--- src/rtl/pc_seq_pkg.sv ---
// Shared types and constants for the fetch sequencer.
package pc_seq_pkg;

    typedef enum logic [1:0] {
        BOOT   = 2'd0,
        FETCH  = 2'd1,
        ISSUE  = 2'd2,
        HALTED = 2'd3
    } state_t;

    localparam int          INSTR_BYTES = 4;
    localparam logic [31:0] ALIGN_MASK  = ~32'h3;

endpackage

--- src/rtl/pc_sequencer_if.sv ---
// Instruction-memory request/ack channel plus the decode valid/ready channel.
interface pc_sequencer_if #(
    parameter int XLEN = 32
);
    logic            imem_req;
    logic [XLEN-1:0] imem_addr;
    logic            imem_ack;
    logic [XLEN-1:0] imem_rdata;
    logic            instr_valid;
    logic [XLEN-1:0] instr;
    logic [XLEN-1:0] instr_pc;
    logic            dec_ready;

    modport master (
        output imem_req, imem_addr, instr_valid, instr, instr_pc,
        input  imem_ack, imem_rdata, dec_ready
    );

    modport slave (
        input  imem_req, imem_addr, instr_valid, instr, instr_pc,
        output imem_ack, imem_rdata, dec_ready
    );
endinterface

--- src/rtl/pc_next_reg.sv ---
// Program counter register: loads either the sequential successor or a target.
module pc_next_reg
    import pc_seq_pkg::*;
#(
    parameter int              XLEN       = 32,
    parameter logic [XLEN-1:0] RESET_ADDR = '0
) (
    input  logic            clk,
    input  logic            reset,
    input  logic            load,
    input  logic            sel_target,
    input  logic [XLEN-1:0] target,
    output logic [XLEN-1:0] pc
);

    // Sequential successor wraps naturally at 2^XLEN.
    always_ff @(posedge clk or negedge reset) begin
        if (!reset)
            pc <= RESET_ADDR;
        else if (load)
            pc <= sel_target ? target : pc + XLEN'(INSTR_BYTES);
    end

endmodule

--- src/rtl/pc_sequencer.sv ---
// Fetch sequencer: owns the PC, runs the imem req/ack handshake and hands
// captured instructions to decode, honouring redirect, exception and halt.
module pc_sequencer
    import pc_seq_pkg::*;
#(
    parameter int              XLEN       = 32,
    parameter logic [XLEN-1:0] RESET_ADDR = '0,
    parameter logic [XLEN-1:0] EXC_VECTOR = XLEN'(32'h80)
) (
    input  logic            clk,
    input  logic            reset,
    pc_sequencer_if.master  bus,
    input  logic            redirect,
    input  logic [XLEN-1:0] redirect_target,
    input  logic            exc,
    input  logic            halt,
    output logic            halted,
    output logic [XLEN-1:0] pc
);

    state_t          state, state_nx;
    logic            kill, kill_nx;
    logic [XLEN-1:0] pend, pend_nx;
    logic [XLEN-1:0] instr_q, instr_pc_q;
    logic            capture;
    logic            pc_load, pc_sel_tgt;
    logic [XLEN-1:0] pc_tgt;
    logic            flush;
    logic [XLEN-1:0] flush_tgt;

    assign flush     = exc | redirect;
    assign flush_tgt = exc ? EXC_VECTOR : (redirect_target & XLEN'(ALIGN_MASK));

    pc_next_reg #(
        .XLEN       (XLEN),
        .RESET_ADDR (RESET_ADDR)
    ) u_pc (
        .clk        (clk),
        .reset      (reset),
        .load       (pc_load),
        .sel_target (pc_sel_tgt),
        .target     (pc_tgt),
        .pc         (pc)
    );

    always_ff @(posedge clk or negedge reset) begin
        if (!reset) begin
            state      <= BOOT;
            kill       <= 1'b0;
            pend       <= '0;
            instr_q    <= '0;
            instr_pc_q <= '0;
        end else begin
            state <= state_nx;
            kill  <= kill_nx;
            pend  <= pend_nx;
            if (capture) begin
                instr_q    <= bus.imem_rdata;
                instr_pc_q <= pc;
            end
        end
    end

    always_comb begin
        state_nx   = state;
        kill_nx    = kill;
        pend_nx    = pend;
        capture    = 1'b0;
        pc_load    = 1'b0;
        pc_sel_tgt = 1'b0;
        pc_tgt     = flush_tgt;
        case (state)
            BOOT: state_nx = FETCH;
            FETCH: begin
                if (bus.imem_ack) begin
                    if (kill || flush) begin
                        // Outstanding word belongs to the squashed path; a
                        // same-cycle flush is newer than any pending target.
                        pc_load    = 1'b1;
                        pc_sel_tgt = 1'b1;
                        pc_tgt     = flush ? flush_tgt : pend;
                        kill_nx    = 1'b0;
                    end else begin
                        capture  = 1'b1;
                        pc_load  = 1'b1;
                        state_nx = ISSUE;
                    end
                end else if (flush) begin
                    // Keep the request alive to the old address until acked.
                    pend_nx = flush_tgt;
                    kill_nx = 1'b1;
                end
            end
            ISSUE: begin
                if (flush) begin
                    pc_load    = 1'b1;
                    pc_sel_tgt = 1'b1;
                    state_nx   = FETCH;
                end else if (bus.dec_ready) begin
                    state_nx = halt ? HALTED : FETCH;
                end
            end
            HALTED: begin
                if (exc) begin
                    pc_load    = 1'b1;
                    pc_sel_tgt = 1'b1;
                    state_nx   = FETCH;
                end
            end
            default: state_nx = BOOT;
        endcase
    end

    assign bus.imem_req    = (state == FETCH);
    assign bus.imem_addr   = pc;
    assign bus.instr_valid = (state == ISSUE);
    assign bus.instr       = instr_q;
    assign bus.instr_pc    = instr_pc_q;
    assign halted          = (state == HALTED);

endmodule

--- src/flat_wrapper.sv ---
// flat-port wrapper written by rule: the top's interface ports become plain ports
module pc_sequencer_flat import pc_seq_pkg::*;
#(
    parameter int              XLEN       = 32,
    parameter logic [XLEN-1:0] RESET_ADDR = '0,
    parameter logic [XLEN-1:0] EXC_VECTOR = XLEN'(32'h80)
)
  (clk, reset, redirect, redirect_target, exc, halt, halted, pc, bus_imem_req, bus_imem_addr, bus_instr_valid, bus_instr, bus_instr_pc, bus_imem_ack, bus_imem_rdata, bus_dec_ready);
  pc_sequencer_if #(.XLEN(XLEN)) bus_i ();
  input  logic clk;
  input  logic reset;
  input  logic redirect;
  input  logic [XLEN-1:0] redirect_target;
  input  logic exc;
  input  logic halt;
  output logic halted;
  output logic [XLEN-1:0] pc;
  output wire logic [$bits(bus_i.imem_req)-1:0] bus_imem_req;
  output wire logic [$bits(bus_i.imem_addr)-1:0] bus_imem_addr;
  output wire logic [$bits(bus_i.instr_valid)-1:0] bus_instr_valid;
  output wire logic [$bits(bus_i.instr)-1:0] bus_instr;
  output wire logic [$bits(bus_i.instr_pc)-1:0] bus_instr_pc;
  input wire logic [$bits(bus_i.imem_ack)-1:0] bus_imem_ack;
  input wire logic [$bits(bus_i.imem_rdata)-1:0] bus_imem_rdata;
  input wire logic [$bits(bus_i.dec_ready)-1:0] bus_dec_ready;
  assign bus_imem_req = bus_i.imem_req;
  assign bus_imem_addr = bus_i.imem_addr;
  assign bus_instr_valid = bus_i.instr_valid;
  assign bus_instr = bus_i.instr;
  assign bus_instr_pc = bus_i.instr_pc;
  assign bus_i.imem_ack = bus_imem_ack;
  assign bus_i.imem_rdata = bus_imem_rdata;
  assign bus_i.dec_ready = bus_dec_ready;
  pc_sequencer #(.XLEN(XLEN), .RESET_ADDR(RESET_ADDR), .EXC_VECTOR(EXC_VECTOR)) u_core (.clk(clk), .reset(reset), .bus(bus_i), .redirect(redirect), .redirect_target(redirect_target), .exc(exc), .halt(halt), .halted(halted), .pc(pc));
endmodule
--- config.mk ---
export PLATFORM = ihp-sg13g2
export DESIGN_NAME = pc_sequencer_flat
export DESIGN_NICKNAME = d
export VERILOG_FILES = /design/src/rtl/pc_seq_pkg.sv /design/src/rtl/pc_sequencer_if.sv /design/src/rtl/pc_next_reg.sv /design/src/rtl/pc_sequencer.sv /design/src/flat_wrapper.sv
export SDC_FILE = /design/constraint.sdc
export NUM_CORES = 1
export LEC_CHECK = 0
export ABC_AREA = 1
export BUFFER_PORTS_ARGS = -buffer_cell sg13g2_buf_2
export CORE_UTILIZATION = 57
export CTS_CLUSTER_DIAMETER = 100
export DETAILED_ROUTE_END_ITERATION = 10
export PLACE_DENSITY = 0.88
export SETUP_SLACK_MARGIN = 0.05
export SLEW_MARGIN = 15
export SYNTH_ARGS = -nofsm -noshare
export SYNTH_HDL_FRONTEND = slang
export SYNTH_SLANG_ARGS = --single-unit
--- constraint.sdc ---
create_clock -name clk -period 7.2 [get_ports clk]
set_input_delay 0.36 -clock clk [delete_from_list [all_inputs] [get_ports clk]]
set_output_delay 0.36 -clock clk [all_outputs]
set_load 0.02 [all_outputs]
==> impl_metrics.csv, run 1 <==
group,metric,value,unit
final_layout,seqCellArea,6418,sq um
synth,yosysSeqAreaShare,56.94,%
setup_path,cp_max_fo,4,
cts,cts_root_buf,"buf_8",
cts,clock_latency,0.36,ns
final_layout,nNetsFinal,1002,
setup_path,worstPathRequired,7.43,ns
route,finalWirelength,28.20,mm
sta,slew_headroom,86.37,%
sta,timing_hold_violations_final,0,
cts,h-tree-depth,5,
cts,path_clk_slew,0.03,ns
floorplanning,die-width,175.6,um
sta,clock-skew-final,0.008169,ns
floorplanning,io_pins,202,
route,drtIter0Drc,586,
sta,final.min_clock_period,3.172,ns
synth,synth_cell_types,27,
synth,synth_xor_area_share,0.2576,%
setup_path,crit_type,"reg2reg",
route,wl_per_cell,30.26,um
synth,syn-mean-instance-area,16.45,sq um
placement,gp_congestion,0.5520,
sta,setup_slack,4.028,ns
final_layout,post-route-util,76.28,%
floorplanning,die_h,175.6,um
cts,cts_buffer_depth,3,
synth,synth_compound_area_share,14.41,%
power,finalPower,3.508,mW
final_layout,num_antenna_cells,0,
placement,pre_cts_slack,4.244,ns
final_layout,multi_input_area,3870,sq um
global_routing,grt_first_pass_wirelength,42.69,mm
global_routing,antenna_found_initial,0,
synth,synthCells,685,
status,violations,"max-fanout violations",
synth,synth_area,11270,sq um
global_routing,track_usage,12.19,%
synth,synth_mux_area_share,5.152,%
cts,holdBufCountCts,0,
status,outcome,"complete, but fails checks",
floorplanning,floorplan.core_area,19070,sq um
route,ant_nets,0,
sta,tns,0,ns
placement,dp_hpwl,21.15,mm
cts,cts_tree,"done",
hold_path,hp-class,"in2reg",
route,drc_errors,0,
sta,setup_viol,0,
global_routing,grt_max_degree,17,
global_routing,grt_overflow,0,
power,vdd_drop_max,0.002103,V
setup_path,startpoint_type,"register",
final_layout,drive_gt1_share,28.00,%
placement,port-buffer-count,199,
synth,synth_comb_area_leader,"simple AND/OR/NAND/NOR gates",
synth,synth_seq_cells,131,
global_routing,grt_pass1_vias,5923,
final_layout,stdcell_count,932,
route,dr.pass1.iters,5,
placement,post_dp_cell_area,13030,sq um
cts,cts_made_buffers,49,
setup_path,critical_path_arrival,3.40,ns
run,cap_violations,0,
sta,rsz0062_at_grt,"no",
final_layout,syn2layout_area_growth,29.09,%
cts,clock-sinks,131,
sta,drv_fanout,1,
final_layout,fin_area,14550,sq um
cts,cts_resized,0,
sta,slew_viol_final,0,
final_layout,nFillCells,748,
floorplanning,taps,0,
cts,postCtsSetupRepairBufs,0,
floorplanning,core.rowCount,36,
synth,synthSimpleGateAreaFrac,14.51,%
sta,fmax,315.2,MHz
setup_path,cp-end-kind,"register",
floorplanning,start_util,59.09,%
placement,placedCellCount,880,
route,routed-via-count,6005,
synth,yosysWarnings,1,
floorplanning,die_area,30840,sq um
sta,worst_pin_slew,0.3419,ns
synth,syn_nets,756,
power,power_density,241.1,nW/um^2
sta,fin_crit_sh,44.06,%
power,p_leak,414.3,nW
route,viasPerCell,6.443,
sta,whs,0.1877,ns
-- placed cells by master (no fill, tap or decap), drive strengths merged --
cell type  synthesis  final
or2                1      1
nand2            118    118
buf               68    312
mux2              32     32
dfrbpq           131    131
nor4               1      1
a21oi             26     26
xnor2              2      2
nor3               8      8
a22oi             35     35
a21o               1      1
and2               1      1
nor2              34     34
nand4              3      3
nor2b              4      4
and3               2      2
o21ai             89     89
nand2b             2      2
nand3b             1      1
a221oi            13     13
inv               85     88
nand3             28     28
-- logic make-up (layout without fill, tap and decap cells) --
| kind of cell | Yosys count | after routing |
|---|---|---|
| AND/OR/NAND/NOR | 203 | 203 |
| flip-flops | 131 | 131 |
| multiplexers | 32 | 32 |
| XOR/XNOR | 2 | 2 |
| AO/OA/AOI/OAI | 164 | 164 |
| buffers and inverters | 153 | 400 |
-- layout make-up --
cell class / count / area share [%]
Clock buffer: 49 / 10.34
Clock inverter: 3 / 0.1122
Inverter: 85 / 3.242
Multi-Input combinational cell: 401 / 26.60
Sequential cell: 131 / 44.11
Timing Repair Buffer: 263 / 15.60
-- cell usage after synthesis, drive strengths merged --
cell | instances | area (sq um)
a21o | 1 | 12.70
nor2 | 34 | 246.8
nand2 | 118 | 863.7
xnor2 | 2 | 29.03
a221oi | 13 | 188.7
buf | 68 | 511.7
and2 | 1 | 9.072
nand2b | 2 | 18.14
nand3 | 28 | 254.0
nand3b | 1 | 12.70
nand4 | 3 | 32.66
dfrbpq | 131 | 6418
nor4 | 1 | 10.89
and3 | 2 | 25.40
a21oi | 26 | 235.9
nor2b | 4 | 36.29
a22oi | 35 | 379.7
inv | 85 | 471.7
or2 | 1 | 9.072
o21ai | 89 | 807.4
mux2 | 32 | 580.6
nor3 | 8 | 116.1
-- state kept, by name (all words and copies together) (netlist names) --
signal               cells
u_core.bus.instr        32
u_core.u_pc.pc          32
u_core.pend             32
u_core.state             2
u_core.bus.instr_pc     32
u_core.kill              1
-- where the power goes --
group	total (mW)	internal, mW	switching [mW]
Combinational	1.01	0.362	0.646
Clock	0.930	0.658	0.271
Sequential	1.57	1.43	0.137
-- worst max-delay path: stages (launching register included) --
cell and delay, ns:
dfrbpq_1 0.23, nand2_2 0.10, nor3_2 0.16, nand4_1 0.28
nor3_2 0.21, nand4_1 0.30, nor3_2 0.15, nand4_1 0.29
nor3_2 0.17, nand3_1 0.28, nor3_2 0.15, nand3_1 0.20
nor3_2 0.17, inv_1 0.08, nand2_1 0.06, nand3_1 0.09
a22oi_1 0.09
-- metal layers --
layer	wire length (um)	GRT usage, %	up-vias
Metal1	-	-	2863
Metal2	14370	31.80	2838
Metal3	12210	17.97	298
Metal4	1604	0.6451	6
Metal5	14	0	-
-- worst paths after layout --
check / start / slack (ns) / depth (start not counted) / end
max in group asynchronous: reset / 5.96 / 5 / u_core.bus.instr[10]
hold / removal: redirect_target[2] / 0.19 / 3 / u_core.pend[2]
hold reg to reg: u_core.pend[0] / 0.28 / 1 / u_core.pend[0]
setup reg to reg: u_core.u_pc.pc[3] / 4.03 / 16 / u_core.u_pc.pc[30]
min in group asynchronous: reset / 0.23 / 1 / u_core.state[0]
setup / recovery: u_core.u_pc.pc[3] / 4.03 / 16 / u_core.u_pc.pc[30]
Power figures use the tool's default switching activity.
==> run 2, diff against run 1 <==
CORE_UTILIZATION = 47   (was 57)
PLACE_DENSITY = 0.77   (was 0.88)
clock period = 2.6 ns   (was 7.2 ns; I/O delays follow)
==> impl_metrics.csv, run 2 (synthesis gave the netlist of run 1 again) <==
group,metric,value,unit
final_layout,drive_gt1_share,26.83,%
sta,drv_fanout,1,
placement,dp_hpwl,20.69,mm
global_routing,antenna_found_initial,0,
floorplanning,die_area,36040,sq um
cts,path_clk_slew,0.03,ns
sta,rsz0062_at_grt,"yes",
placement,pre_cts_slack,0.1185,ns
sta,clock-skew-final,0.01297,ns
sta,slew_viol_final,0,
hold_path,min_from,"redirect_target[17]",
route,viasPerCell,5.934,
sta,worst_pin_slew,0.4286,ns
status,outcome,"complete, but fails checks",
setup_path,critical_path_arrival,2.67,ns
floorplanning,io_pins,202,
route,dr.pass1.iters,4,
setup_path,reg2reg_depth,18,
cts,cts_made_buffers,49,
sta,whs,0.02535,ns
setup_path,cp-end-kind,"register",
final_layout,mostFrequentLayoutCell,"buf_2",
placement,gp_congestion,0.5661,
sta,setup_slack,0.1551,ns
route,ant_nets,0,
setup_path,crit_type,"reg2reg",
hold_path,hp-class,"in2reg",
floorplanning,taps,0,
cts,cts_root_buf,"buf_8",
sta,timing_hold_violations_final,0,
final_layout,syn2layout_area_growth,36.93,%
global_routing,grt_pass1_vias,6016,
global_routing,grt_first_pass_wirelength,42.28,mm
sta,slew_headroom,82.91,%
run,cap_violations,0,
route,drtIter0Drc,293,
floorplanning,start_util,48.23,%
final_layout,num_antenna_cells,0,
cts,cts_tree,"done",
floorplanning,floorplan.core_area,23370,sq um
global_routing,grt_max_degree,17,
route,finalWirelength,28.52,mm
sta,final.min_clock_period,2.445,ns
sta,fin_crit_sh,94.04,%
setup_path,rrSetupSlack,0.16,ns
floorplanning,die_h,189.9,um
placement,post_dp_cell_area,13050,sq um
sta,fmax,409.0,MHz
cts,cts_buffer_depth,3,
final_layout,fin_area,15430,sq um
sta,tns,0,ns
cts,clock-sinks,131,
power,p_leak,638.7,nW
hold_path,min_to,"u_core.pend[17]",
placement,port-buffer-count,199,
final_layout,nNetsFinal,1065,
floorplanning,core.rowCount,40,
setup_path,startpoint_type,"register",
setup_path,r2r_end,"u_core.u_pc.pc[29]",
power,vdd_drop_max,0.01170,V
power,power_density,629.7,nW/um^2
route,drc_errors,0,
cts,clock_latency,0.37,ns
route,wl_per_cell,28.66,um
global_routing,grt_overflow,0,
global_routing,track_usage,10.29,%
setup_path,r2r_start,"u_core.u_pc.pc[2]",
route,routed-via-count,5904,
sta,setup_viol,0,
cts,h-tree-depth,5,
floorplanning,die-width,189.9,um
final_layout,final_cell_mix,"buf_2 (199), dfrbpq_1 (127), nand2_1 (115)",
hold_path,hold_path_depth,3,
status,violations,"max-fanout violations",
setup_path,worstPathRequired,2.83,ns
setup_path,cp_max_fo,3,
[run 2: routing by layer]
layer	track usage (%)	up-vias	wire [um]	part of all wire, %
Metal3	17.08	144	13490	47
Metal5	0	-	0	0
Metal4	0.2595	0	905	3.2
Metal1	-	2987	-	-
Metal2	24.63	2773	14120	50
[run 2: area by class of cell]
class | instances | area, sq um
Fill cell | 1056 | 7936
Timing Repair Buffer | 326 | 3143
Clock inverter | 3 | 16.33
Clock buffer | 49 | 1504
Inverter | 85 | 471.7
Sequential cell | 131 | 6425
Multi-Input combinational cell | 401 | 3874
[run 2: critical path, cell delays in order, from the launching register on]
cell and delay [ns]:
dfrbpq_2 0.19, nand2_2 0.07, nor3_2 0.12, nand4_1 0.17, nor3_2 0.16, nand4_1 0.18
nor3_2 0.13, nand4_1 0.15, nor3_2 0.15, nand3_1 0.13, buf_4 0.11, nor3_2 0.13
buf_1 0.11, nand2_1 0.09, nor2_1 0.11, nand2b_1 0.09, nand2_1 0.05, nand3_1 0.08
a22oi_1 0.08
[run 2: where the power goes]
| group | switching [mW] | internal (mW) |
|---|---|---|
| Combinational | 1.76 | 1.05 |
| Clock | 0.753 | 1.82 |
| Sequential | 0.358 | 3.97 |
[run 2: stage by stage]
stage          util (%)  total power [mW]  std cells
6_report          66.04             9.719        995
5_1_grt           66.04             10.13        995
4_1_cts           65.50             9.685        980
3_5_place_dp      55.85             7.052        883
3_3_place_gp      55.85             6.986        883
2_1_floorplan         -             5.923        685
[run 2: repair_timing]
action,in CTS,in global routing
resized for setup,0,5
hold endpoints to repair,45,0
setup buffers,0,15
hold buffers,45,0
setup endpoints to repair,0,6
[run 2: worst max-delay path by stage]
stage,start,to,slack (ns),cells after the start
CTS,u_core.u_pc.pc[3],u_core.u_pc.pc[30],0.11,16
global placement,u_core.u_pc.pc[3],u_core.u_pc.pc[30],0.18,16
global route,u_core.u_pc.pc[2],u_core.u_pc.pc[31],0.008,17
floorplan,u_core.u_pc.pc[3],u_core.u_pc.pc[30],0.24,16
detailed placement,u_core.u_pc.pc[3],u_core.u_pc.pc[31],0.12,16
finish,u_core.u_pc.pc[2],u_core.u_pc.pc[29],0.16,18
==> run 3, diff against run 2 <==
--- a/config.mk
+++ b/config.mk
@@ -7,8 +7,8 @@
 export LEC_CHECK = 0
-export ABC_AREA = 1
 export BUFFER_PORTS_ARGS = -buffer_cell sg13g2_buf_2
-export CORE_UTILIZATION = 47
+export CORE_ASPECT_RATIO = 0.5
+export CORE_UTILIZATION = 49
 export CTS_CLUSTER_DIAMETER = 100
 export DETAILED_ROUTE_END_ITERATION = 10
-export PLACE_DENSITY = 0.77
+export PLACE_DENSITY = 0.79
 export SETUP_SLACK_MARGIN = 0.05
==> constraint.sdc (replaced) <==
create_clock -name clk -period 2.6 [get_ports clk]
set_input_delay 0.65 -clock clk [delete_from_list [all_inputs] [get_ports clk]]
set_output_delay 0.65 -clock clk [all_outputs]
set_load 0.02 [all_outputs]
==> impl_metrics.csv, run 3 <==
group,metric,value,unit
setup_path,worstPathRequired,2.84,ns
global_routing,grt_pass1_vias,6189,
setup_path,crit_type,"in2reg",
setup_path,reg2reg_depth,6,
cts,holdBufCountCts,0,
route,drtIter0Drc,415,
final_layout,nNetsFinal,1025,
hold_path,hp-class,"reg2reg",
sta,slew_headroom,74.99,%
global_routing,track_usage,10.03,%
sta,tns,0,ns
global_routing,grt_max_degree,17,
sta,whs,0.2766,ns
sta,rsz0062_at_grt,"no",
cts,clock_latency,0.36,ns
final_layout,drive_gt1_share,27.75,%
synth,synthTopCellsByArea,"dfrbpq_1 (52%), mux2_1 (9.4%), o21ai_1 (5.3%)",
cts,cts_root_buf,"buf_8",
placement,gp_congestion,0.5191,
setup_path,critical_path_arrival,2.18,ns
cts,clock-sinks,131,
placement,port-buffer-count,199,
final_layout,mostFrequentLayoutCell,"buf_2",
run,cap_violations,0,
floorplanning,core.rowCount,29,
power,vdd_drop_max,0.01301,V
cts,cts_resized,0,
route,ant_nets,0,
status,violations,"max-fanout violations",
status,outcome,"complete, but fails checks",
synth,syn-mean-instance-area,17.65,sq um
route,finalWirelength,29.89,mm
sta,drv_fanout,1,
synth,synth_area,12380,sq um
sta,fmax,515.8,MHz
route,dr.pass1.iters,5,
sta,clock-skew-final,0.006935,ns
cts,cts_made_buffers,49,
synth,synth_cell_types,32,
sta,timing_hold_violations_final,0,
global_routing,antenna_found_initial,0,
setup_path,cp_max_fo,8,
synth,synth_flop_cell,"dfrbpq_1",
floorplanning,die_area,38280,sq um
final_layout,syn2layout_area_growth,25.48,%
floorplanning,floorplan.core_area,24570,sq um
synth,synth_seq_cells,131,
route,routed-via-count,6109,
route,wl_per_cell,31.30,um
synth,synth_most_common_cell,"dfrbpq_1",
cts,cts_tree,"done",
final_layout,multi_input_area,4875,sq um
synth,yosys.area.top_type,"dfrbpq_1",
route,drc_errors,0,
power,finalPower,8.574,mW
placement,placedCellCount,903,
setup_path,cp-end-kind,"register",
cts,path_clk_slew,0.02,ns
placement,dp_hpwl,23.31,mm
sta,final.min_clock_period,1.939,ns
sta,fin_crit_sh,74.57,%
floorplanning,taps,0,
synth,syn_nets,772,
final_layout,stdcell_count,955,
cts,postCtsSetupRepairBufs,0,
floorplanning,start_util,50.37,%
route,viasPerCell,6.397,
final_layout,num_antenna_cells,0,
sta,slew_viol_final,0,
floorplanning,die-width,259.8,um
synth,synth.top_cell.area_share,51.86,%
floorplanning,io_pins,202,
final_layout,seqCellArea,6418,sq um
global_routing,grt_overflow,0,
sta,worst_pin_slew,0.6271,ns
setup_path,startpoint_type,"input port",
floorplanning,die_h,147.4,um
hold_path,hold_path_depth,1,
final_layout,final_cell_mix,"buf_2 (210), dfrbpq_1 (131), buf_1 (88)",
final_layout,nFillCells,1208,
cts,cts_buffer_depth,3,
cts,h-tree-depth,5,
power,p_leak,682.9,nW
global_routing,grt_first_pass_wirelength,44.91,mm
synth,yosysSeqAreaShare,51.86,%
synth,yosysWarnings,1,
synth,yosys-top-cells-count,"dfrbpq_1 (131), o21ai_1 (72), mux2_1 (64), buf_1 (53), a22oi_1 (49)",
synth,synthCells,701,
power,power_density,552.1,nW/um^2
sta,setup_viol,0,
run 3: cells by family after synthesis:
kind of cell | after synthesis | synth area share [%]
multiplexers | 64 | 9.384
flip-flops | 131 | 51.86
buffers and inverters | 126 | 8.754
AO/OA/AOI/OAI | 172 | 14.53
AND/OR/NAND/NOR | 208 | 15.47
run 3: path summary, 6_finish.rpt:
kind / slack [ns] / start / to
worst max register to register: 0.76 / u_core.u_pc.pc[3] / u_core.u_pc.pc[24]
worst min-delay path: 0.28 / u_core.pend[1] / u_core.pend[1]
worst max-delay path: 0.66 / exc / u_core.u_pc.pc[20]
max in group asynchronous: 1.43 / reset / u_core.pend[0]
min in group asynchronous: 0.52 / reset / u_core.bus.instr_pc[14]
worst min register to register: 0.28 / u_core.pend[1] / u_core.pend[1]
run 3: final cells by class:
| cell class | count | area share, % |
|---|---|---|
| clock buffers | 49 | 9.686 |
| clock inverters | 3 | 0.1052 |
| inverters | 29 | 1.016 |
| multi-input cells | 444 | 31.39 |
| flip-flops and latches | 131 | 41.33 |
| repair buffers | 299 | 16.47 |
run 3: power by group:
| group | switching (mW) | total (mW) | internal [mW] |
|---|---|---|---|
| clock network | 0.743 | 2.57 | 1.82 |
| logic | 1.13 | 1.96 | 0.825 |
| registers | 0.377 | 4.05 | 3.67 |
| total | 2.25 | 8.57 | 6.32 |
run 3: worst max-delay path, stage by stage:
cell,delay [ns]
buf_2,0.10
buf_2,0.16
nor2_1,0.08
a221oi_1,0.54
buf_2,0.26
buf_2,0.12
nand2b_1,0.07
a21oi_1,0.04
or3_1,0.15
run 3: metrics by stage:
step	cell area (sq um)	setup WS, ns	util (%)
final	15530	0.6613	63.20
after global routing	15530	0.6015	63.20
after CTS	15530	0.7026	63.20
after detailed placement	14010	0.3385	57.01
after global placement	14010	0.3561	57.01
after floorplan	12380	1.006	-
run 3: metal layers:
metal / vias up / GRT usage (%) / wire [um]
Metal4: 2 / 0.3953 / 1260
Metal2: 2841 / 26.67 / 16490
Metal1: 3074 / - / -
Metal3: 192 / 14.60 / 12140
Metal5: - / 0 / 3
